<file path="src/rtl/tnn_pkg.sv">
// Shared types and default sizing for the temporal-neural-network datapath blocks.
// Default parameters, the spike-time entry type, the no-spike code and the volley FIFO state.
package tnn_pkg;

  localparam int DEF_TIME_PERIOD = 8;
  localparam int DEF_NUM_LINES   = 16;
  localparam int DEF_TW          = $clog2(DEF_TIME_PERIOD);

  typedef logic [DEF_TW+1:0] spike_time_t;

  localparam spike_time_t NO_SPIKE = spike_time_t'(DEF_TIME_PERIOD);

  typedef enum logic [1:0] {
    EMPTY,
    ONE,
    FULL
  } fifo_state_t;

endpackage

</file>
<file path="src/rtl/spike_capture.sv">
// Per-line first-spike latch: remembers the window time of the first spike seen
// since the last clear.
module spike_capture
  import tnn_pkg::*;
#(
  parameter int TIME_PERIOD = DEF_TIME_PERIOD,
  localparam int TW = $clog2(TIME_PERIOD)
) (
  input  logic        clk,
  input  logic        rst_l,
  input  logic [TW:0] i_time,
  input  logic        i_spike,
  input  logic        i_clear,
  output logic        o_seen,
  output logic [TW:0] o_time
);

  localparam logic [TW:0] PERIOD_T = (TW+1)'(TIME_PERIOD);

  logic        r_seen;
  logic [TW:0] r_time;
  logic        w_take;

  // Out-of-window times never capture, and only the first spike of a window is kept.
  assign w_take = i_spike & ~r_seen & (i_time < PERIOD_T);

  always_ff @(posedge clk or negedge rst_l) begin
    if (!rst_l) begin
      r_seen <= 1'b0;
      r_time <= '0;
    end else if (i_clear) begin
      r_seen <= 1'b0;
    end else if (w_take) begin
      r_seen <= 1'b1;
      r_time <= i_time;
    end
  end

  assign o_seen = r_seen;
  assign o_time = r_time;

endmodule

</file>
<file path="src/rtl/spike_time_encoder.sv">
// Encodes per-cycle spike pulses into one first-spike-time volley per gamma window
// and delivers completed volleys through a 2-entry valid/ready FIFO.
module spike_time_encoder
  import tnn_pkg::*;
#(
  parameter int NUM_LINES   = DEF_NUM_LINES,
  parameter int TIME_PERIOD = DEF_TIME_PERIOD,
  localparam int TW = $clog2(TIME_PERIOD),
  localparam int EW = TW + 2
) (
  input  logic                    clk,
  input  logic                    rst_l,
  input  logic [TW:0]             time_val,
  input  logic [NUM_LINES-1:0]    spikes_in,
  input  logic                    flush,
  output logic                    vol_valid,
  input  logic                    vol_ready,
  output logic [NUM_LINES*EW-1:0] spike_times,
  output logic                    overflow,
  output logic [7:0]              drop_cnt
);

  localparam logic [TW:0]   LAST_T      = (TW+1)'(TIME_PERIOD - 1);
  localparam logic [EW-1:0] EMPTY_ENTRY = EW'(TIME_PERIOD);

  fifo_state_t             r_state;
  fifo_state_t             w_state_next;
  logic [NUM_LINES*EW-1:0] r_head;
  logic [NUM_LINES*EW-1:0] r_tail;
  logic                    r_overflow;
  logic [7:0]              r_drop_cnt;

  logic                    w_boundary;
  logic                    w_push;
  logic                    w_pop;
  logic                    w_clear;
  logic                    w_drop;
  logic [NUM_LINES-1:0]    w_seen;
  logic [TW:0]             w_time [NUM_LINES];
  logic [NUM_LINES*EW-1:0] w_volley;

  assign w_boundary = (time_val == LAST_T);
  assign w_push     = w_boundary & ~flush;
  assign w_pop      = vol_valid & vol_ready;
  assign w_clear    = w_boundary | flush;

  for (genvar g = 0; g < NUM_LINES; g++) begin : g_line
    spike_capture #(
      .TIME_PERIOD(TIME_PERIOD)
    ) u_capture (
      .clk    (clk),
      .rst_l  (rst_l),
      .i_time (time_val),
      .i_spike(spikes_in[g]),
      .i_clear(w_clear),
      .o_seen (w_seen[g]),
      .o_time (w_time[g])
    );
  end

  // A spike arriving in the boundary cycle itself still belongs to the closing window.
  always_comb begin
    w_volley = '0;
    for (int i = 0; i < NUM_LINES; i++) begin
      if (w_seen[i]) begin
        w_volley[i*EW +: EW] = {1'b0, w_time[i]};
      end else if (w_boundary && spikes_in[i]) begin
        w_volley[i*EW +: EW] = {1'b0, LAST_T};
      end else begin
        w_volley[i*EW +: EW] = EMPTY_ENTRY;
      end
    end
  end

  always_ff @(posedge clk or negedge rst_l) begin
    if (!rst_l) begin
      r_state <= EMPTY;
    end else begin
      r_state <= w_state_next;
    end
  end

  always_comb begin
    w_state_next = r_state;
    w_drop       = 1'b0;
    if (flush) begin
      w_state_next = EMPTY;
    end else begin
      case (r_state)
        EMPTY: if (w_push) w_state_next = ONE;
        ONE: begin
          if (w_push && !w_pop) w_state_next = FULL;
          else if (!w_push && w_pop) w_state_next = EMPTY;
        end
        FULL: begin
          if (!w_push && w_pop) w_state_next = ONE;
          else if (w_push && !w_pop) w_drop = 1'b1;
        end
        default: w_state_next = EMPTY;
      endcase
    end
  end

  always_comb begin
    vol_valid   = (r_state != EMPTY);
    spike_times = vol_valid ? r_head : {NUM_LINES{EMPTY_ENTRY}};
  end

  // Head always holds the oldest volley; a pop with a concurrent push shifts tail forward.
  always_ff @(posedge clk or negedge rst_l) begin
    if (!rst_l) begin
      r_head <= {NUM_LINES{EMPTY_ENTRY}};
      r_tail <= {NUM_LINES{EMPTY_ENTRY}};
    end else if (!flush) begin
      case (r_state)
        EMPTY: if (w_push) r_head <= w_volley;
        ONE: begin
          if (w_push && w_pop) r_head <= w_volley;
          else if (w_push) r_tail <= w_volley;
        end
        FULL: begin
          if (w_pop) begin
            r_head <= r_tail;
            if (w_push) r_tail <= w_volley;
          end
        end
        default: ;
      endcase
    end
  end

  always_ff @(posedge clk or negedge rst_l) begin
    if (!rst_l) begin
      r_overflow <= 1'b0;
      r_drop_cnt <= 8'd0;
    end else if (w_drop) begin
      r_overflow <= 1'b1;
      if (r_drop_cnt != 8'hFF) r_drop_cnt <= r_drop_cnt + 8'd1;
    end
  end

  assign overflow = r_overflow;
  assign drop_cnt = r_drop_cnt;

endmodule

</file>
<file path="config.mk">
export PLATFORM = ihp-sg13g2
export DESIGN_NAME = spike_time_encoder
export DESIGN_NICKNAME = d
export VERILOG_FILES = /design/src/rtl/tnn_pkg.sv /design/src/rtl/spike_capture.sv /design/src/rtl/spike_time_encoder.sv
export SDC_FILE = /design/constraint.sdc
export NUM_CORES = 1
export LEC_CHECK = 0
export BUFFER_PORTS_ARGS = -buffer_cell sg13g2_buf_2
export CORE_MARGIN = 20
export CORE_UTILIZATION = 59
export CTS_CLUSTER_DIAMETER = 40
export DETAILED_ROUTE_END_ITERATION = 6
export PLACE_DENSITY = 0.89
export SLEW_MARGIN = 25
export SYNTH_ARGS = -nofsm -noshare
export SYNTH_HDL_FRONTEND = slang
export SYNTH_SLANG_ARGS = --single-unit
</file>
<file path="constraint.sdc">
create_clock -name clk -period 1.2 [get_ports clk]
set_input_delay 0.12 -clock clk [delete_from_list [all_inputs] [get_ports clk]]
set_output_delay 0.12 -clock clk [all_outputs]
set_load 0.01 [all_outputs]
</file>
# == Word-level counts from Yosys, hierarchy flattened ==
# Index checks and enable logic that the tools add are counted.
# totals
input_bits,24
register_bits,251
wordCells,247
out_inout_bits,90
# classes
mux,83
n_bitwise,53
eq_ne,11
order_cmp,1
add_sub_neg,1
n_reduce_logical,61
# ops
cell,n
two-way mux 80 bit,7
one-hot mux 80 bit (3 select lines),1
one-hot mux 80 bit (2 select lines),1
two-way mux 4 bit,31
two-way mux 1 bit,36
nonzero test 2 bit,18
AND 1 bit,34
AND reduction 2 bit,17
logical AND 1 bit,19
inverter 1 bit,18
two-way mux 2 bit,5
"adder 8 x 1 -> 8 bit, second input constant",1
"inequality test 2 bit, second input constant",4
"inequality test 8 bit, second input constant",1
"inequality test 3 bit, second input constant",2
one-hot mux 2 bit (3 select lines),1
two-way mux 5 bit,1
AND reduction 5 bit,1
"== test 4 x 3 -> 1 bit, second input constant",1
"< comparator 4 bit, second input constant",1
"inequality test 4 bit, second input constant",1
AND reduction 4 bit,1
AND reduction 3 bit,1
nonzero test 3 bit,1
other kinds (5),6

# == Depth between registers and ports, before layout ==
# logic_depth
word_depth,9
mapped_depth,8
depth_no_buf,4

# == By module ==
# A second synthesis with hierarchy kept.
# hier_totals
cells_unflattened,1032
hier_area_um2,19774.5
# modules_own_cells
mod,n_inst,seq_area_each_um2,area_each_um2,cells_each
spike_time_encoder,1,6809.4,14229.7,824
spike_capture,16,244.9,346.6,13

# == Least setup slack after synthesis ==
# OpenSTA, ideal clock, no wires.
# synth_timing
path_type,register to register
startpoint,reg r_state[1]
endpoint,reg r_tail[28]
t_required_ns,1.078
setup_time_ns,0.122
synth_period_minus_slack_ns,1.087
slack_ns,0.113
stages_incl_launch_ff,8
arrival_ns,0.965
path_buffers,3
cell_sequence,dfrbpq_1 > buf_8 > or2_1 > mux2_1 > nor4_2 > buf_8 > buf_16 > mux2_1
# synth_via
elab_chain_len,5
elab_cells_between_ends,10
classes_between,eq/ne: 4; mux: 1; bitwise: 1; reduce/logical: 4
# synth_rtl
element,line,rtl
"start, declared",spike_time_encoder.sv:26,fifo_state_t r_state;
"start signal, assigned",spike_time_encoder.sv:79,r_state <= w_state_next;
nonzero test 2 bit,spike_time_encoder.sv:105,vol_valid = (r_state != EMPTY);
AND 1 bit,spike_time_encoder.sv:44,assign w_pop = vol_valid & vol_ready;
logical AND 1 bit,spike_time_encoder.sv:118,if (w_push && w_pop) r_head <= w_volley;
inequality test 2 bit (no line),-,
AND reduction 4 bit (no line),-,
"end signal, assigned",spike_time_encoder.sv:113,r_tail <= {NUM_LINES{EMPTY_ENTRY}};
"end signal, assigned",spike_time_encoder.sv:119,else if (w_push) r_tail <= w_volley;
"end signal, assigned",spike_time_encoder.sv:124,if (w_push) r_tail <= w_volley;
"end, declared",spike_time_encoder.sv:29,logic [NUM_LINES*EW-1:0] r_tail;
# Several ways; a longest one is shown, not always the timed one.
# A chain may end at the register's enable or synchronous reset.

# == Worst setup path in the final report ==
# layout_timing
startpoint,reg r_state[1]
endpoint,reg r_head[71]
# layout_via
elab_chain_len,5
elab_cells_between_ends,12
classes_between,eq/ne: 5; mux: 1; bitwise: 1; reduce/logical: 5
# layout_rtl
element,line,rtl
nonzero test 2 bit,spike_time_encoder.sv:105,
AND 1 bit,spike_time_encoder.sv:44,
logical AND 1 bit,spike_time_encoder.sv:118,
inequality test 2 bit (no line),-,
AND reduction 5 bit (no line),-,
"end signal, assigned",spike_time_encoder.sv:116,EMPTY: if (w_push) r_head <= w_volley;
"end signal, assigned",spike_time_encoder.sv:118,
"end signal, assigned",spike_time_encoder.sv:123,r_head <= r_tail;
"end, declared",spike_time_encoder.sv:28,logic [NUM_LINES*EW-1:0] r_head;
# Several ways; a longest one is shown, not always the timed one.

==> summary.txt <==
Floorplanning
  • Core box area: 0.0335 sq mm
  • Well Taps: 0
  • Starting density of the core: 0.603
  • Height of the die: between 200 and 250 um
  • IO Pins: 114
  • Die ar.: 0.0507 sq mm
  • Cell Rows: 48
  • Die X: roughly 230 um

Timing
  • Clock Skew: between 0.015 and 0.02 ns
  • Final Hold Viols: 0
  • Final setup margin: -0.0995 ns
  • Max-slew headroom: 0.876
  • F_max: 770 MHz
  • Tcrit/Tclk final: 1.08
  • RSZ-0062 raised after global routing: true
  • Final setup violation count: approximately 190
  • Max-fanout violation count: 0
  • Slew Viols, Final: 0
  • Slew @ Worst Pin: 0.311 ns
  • Final worst path period need: approximately 1.3 ns
  • Worst Hold Slack: around 0.11 ns

Place
  • IO Port Bufs: 97
  • Routability cong.: 0.504
  • Cell Area, Placed: ~0.021 sq mm
  • DP HPWL: 27.4 mm
  • DP Cell Count: between 1,000 and 1,500

Detailed routing
  • Final wirelength: 42.1 mm
  • DRC viols: 0
  • DR vias: around 8,600
  • Antenna-violating nets left: 0
  • Avg WL per Cell: 31.7 um
  • Vias per cell: around 6.5
  • Initial DRC Count: ~590
  • Pre-antenna DRT Iters: 5

Logic synthesis
  • Mapped cell area: 0.0202 sq mm
  • Post-synthesis cell type count: 30
  • Gate count of the mapped netlist: approximately 1,100
  • Avg Cell Area, Syn: about 19 sq um
  • Synth area leader: dfrbpq_1
  • Top post-synthesis cells by area: dfrbpq_1 (53%), mux2_1 (16%), nand2_1 (5.2%), and2_1 (4.4%), a22oi_1 (3.5%)
  • Yosys warns: 1
  • FF+latch count, synth: 219
  • Share of the yosys chip area belonging to registers: 0.531
  • Synth top area share: 0.531

Critical path
  • Worst setup path end: r_head[71]$_DFFE_PN0P_
  • Most used cell along the critical path: buf_2
  • Critical path's largest stage delay: around 0.2 ns
  • Setup crit start kind: flip-flop
  • Worst R2R End: r_head[71]$_DFFE_PN0P_
  • Critical path class: reg2reg
  • Cell family with most CP delay: buffers and inverters
  • CP Max Fanout: 8
  • Crit path max-delay cell type: dfrbpq_2
  • Reg2Reg Depth: 9
  • CP Buf/Inv Count: 5
  • Crit path capture type: flip-flop
  • Cell Chain, Critical Path: buf_1 -> buf_8 -> nand2b_1 -> nor4_2 -> nor3_2 -> buf_2 -> buf_16 -> buf_2 -> mux2_1
  • Reg2reg start: r_state[1]$_DFFE_PN0P_
  • Reg-to-reg slack, setup: -0.1 ns
  • CP Launch Point: r_state[1]$_DFFE_PN0P_
  • Critical path depth: 9
  • Worst Path Required: between 1 and 1.5 ns
  • CP arrival: approximately 1.5 ns

Finish
  • Area Growth Syn to Fin: 23.1%
  • Area of the multi-input gates: about 0.0074 sq mm
  • Finished Cell Area: about 0.025 sq mm
  • Fin nets: 1,326
  • Share of cells above drive strength 1: 0.245
  • Fin cells: between 1,000 and 1,500
  • ANT cells: 0
  • Filler instances: approximately 1,200
  • Commonest non-fill, non-tap cells in the layout: dfrbpq_1 (217), mux2_1 (178), buf_2 (142), nand2_1 (136), inv_1 (101)
  • Commonest non-fill, non-tap cell in the layout: dfrbpq_1
  • FF/Latch Area: 0.0107 sq mm

Global route
  • Largest net degree at the start of global routing: 9
  • GRT Util Overall: 0.101
  • Residual overflow from global routing: 0
  • First-pass GRT wire length: 60.9 mm
  • Initial antenna violation count: 0
  • Vias in the first global route: approximately 8,600

Run status
  • Failing checks: setup timing
  • Status: complete, but fails checks

Power and ir drop
  • Pleak: between 800 and 900 nW
  • Maximum vdd drop: approximately 27,000 uV
  • Pwr dens: 855 mW/mm^2
  • Total Power: 21.3 mW

Clock network
  • Clk buf depth: 3
  • H-tree depth: 3
  • CTS root buffer: buf_8
  • Reg clk slew, reported paths: approximately 0.020 ns
  • CTS Buf Count: between 40 and 50
  • CTS tree: done
  • Clock insertion delay at the later pin of the skew report: about 0.31 ns
  • CTS Sinks: 219

Flow run
  • Max-Cap Viols: 0

Hold path
  • Worst hold path type: in2reg
per-layer routing:
layer	part of all wire	routed length (um)	up-vias	GRT usage
Metal1	-	-	4147	-
Metal2	0.54	22700	4082	0.270
Metal3	0.39	16200	411	0.141
Metal4	0.075	3180	4	0.0110
Metal5	0.00019	8	-	0
worst min-delay path: stages:
cell and delay (ns):
buf_2 0.06, nor2b_1 0.10, a21oi_1 0.07
area by class of cell:
type	count	area share
timing repair buffer	290	0.151
tie	16	0.00467
inverter	98	0.0215
multi-input combinational	630	0.296
clock buffer	54	0.0888
sequential	219	0.431
clock inverter	21	0.00685
synth_stat cells (all sizes together):
| library cell | instances |
|---|---|
| a21o | 1 |
| a21oi | 36 |
| a22oi | 65 |
| and2 | 99 |
| and3 | 1 |
| and4 | 1 |
| buf | 108 |
| dfrbpq | 219 |
| inv | 98 |
| mux2 | 178 |
| nand2 | 162 |
| nand2b | 4 |
| nand3 | 23 |
| nand4 | 3 |
| nor2 | 3 |
| nor2b | 19 |
| nor3 | 2 |
| nor4 | 4 |
| o21ai | 19 |
| or2 | 5 |
| tielo | 1 |
| xnor2 | 5 |
how the worst min path moves through the flow:
stage | from | endpoint | slack [ns] | cells past startpoint
floorplan | rst_l | drop_cnt[0]$_DFFE_PN0P_ | 0.22 | 0
global placement | g_line[5].u_capture.o_time[3]$_DFFE_PN0P_ | g_line[5].u_capture.o_time[3]$_DFFE_PN0P_ | 0.27 | 2
detailed placement | g_line[14].u_capture.o_time[3]$_DFFE_PN0P_ | g_line[14].u_capture.o_time[3]$_DFFE_PN0P_ | 0.27 | 2
CTS | spikes_in[1] | g_line[1].u_capture.o_time[3]$_DFFE_PN0P_ | 0.09 | 3
global route | spikes_in[0] | g_line[0].u_capture.o_time[3]$_DFFE_PN0P_ | 0.10 | 3
finish | spikes_in[0] | g_line[0].u_capture.o_time[3]$_DFFE_PN0P_ | 0.11 | 3
state kept, by name, indices dropped and copies added, names as in the netlist:
| register | count |
|---|---|
| g_line.u_capture.o_seen | 16 |
| g_line.u_capture.o_time | 64 |
| r_tail | 64 |
| drop_cnt | 8 |
| r_head | 64 |
| overflow | 1 |
| r_state | 2 |
report_power, final:
| part | switching, mW | internal [mW] |
|---|---|---|
| combinational | 0.639 | 0.708 |
| clock | 2.68 | 5.96 |
| sequential | 0.352 | 10.9 |
| total | 3.67 | 17.6 |
cell families after synthesis:
kind of cell / count (synthesis) / share of synthesized area
AOI/OAI and AO/OA: 121 / 0.0604
xor gates and xnor gates: 5 / 0.00359
buffers and inverters: 206 / 0.107
DFF: 219 / 0.531
muxes: 178 / 0.160
other: 1 / 0.000359
and+or+nand+nor: 326 / 0.138
metrics by stage:
step	setup slack, ns	setup TNS (ns)	utilization
after floorplan	0.113	0	-
after global placement	-0.0388	-1.43	0.636
after detailed placement	-0.114	-5.60	0.636
after CTS	-0.0826	-3.40	0.723
after global routing	-0.161	-20.81	0.742
final	-0.0995	-9.58	0.742
repair_timing:
action / in CTS / in global routing
pin swaps: 3 / 11
hold endpoints to repair: 2 / 0
setup buffers: 17 / 11
gates resized for setup: 48 / 64
gates cloned: 0 / 0
setup endpoints to repair: 161 / 240
hold buffers: 1 / 0
(Power assumes the default switching activity.)
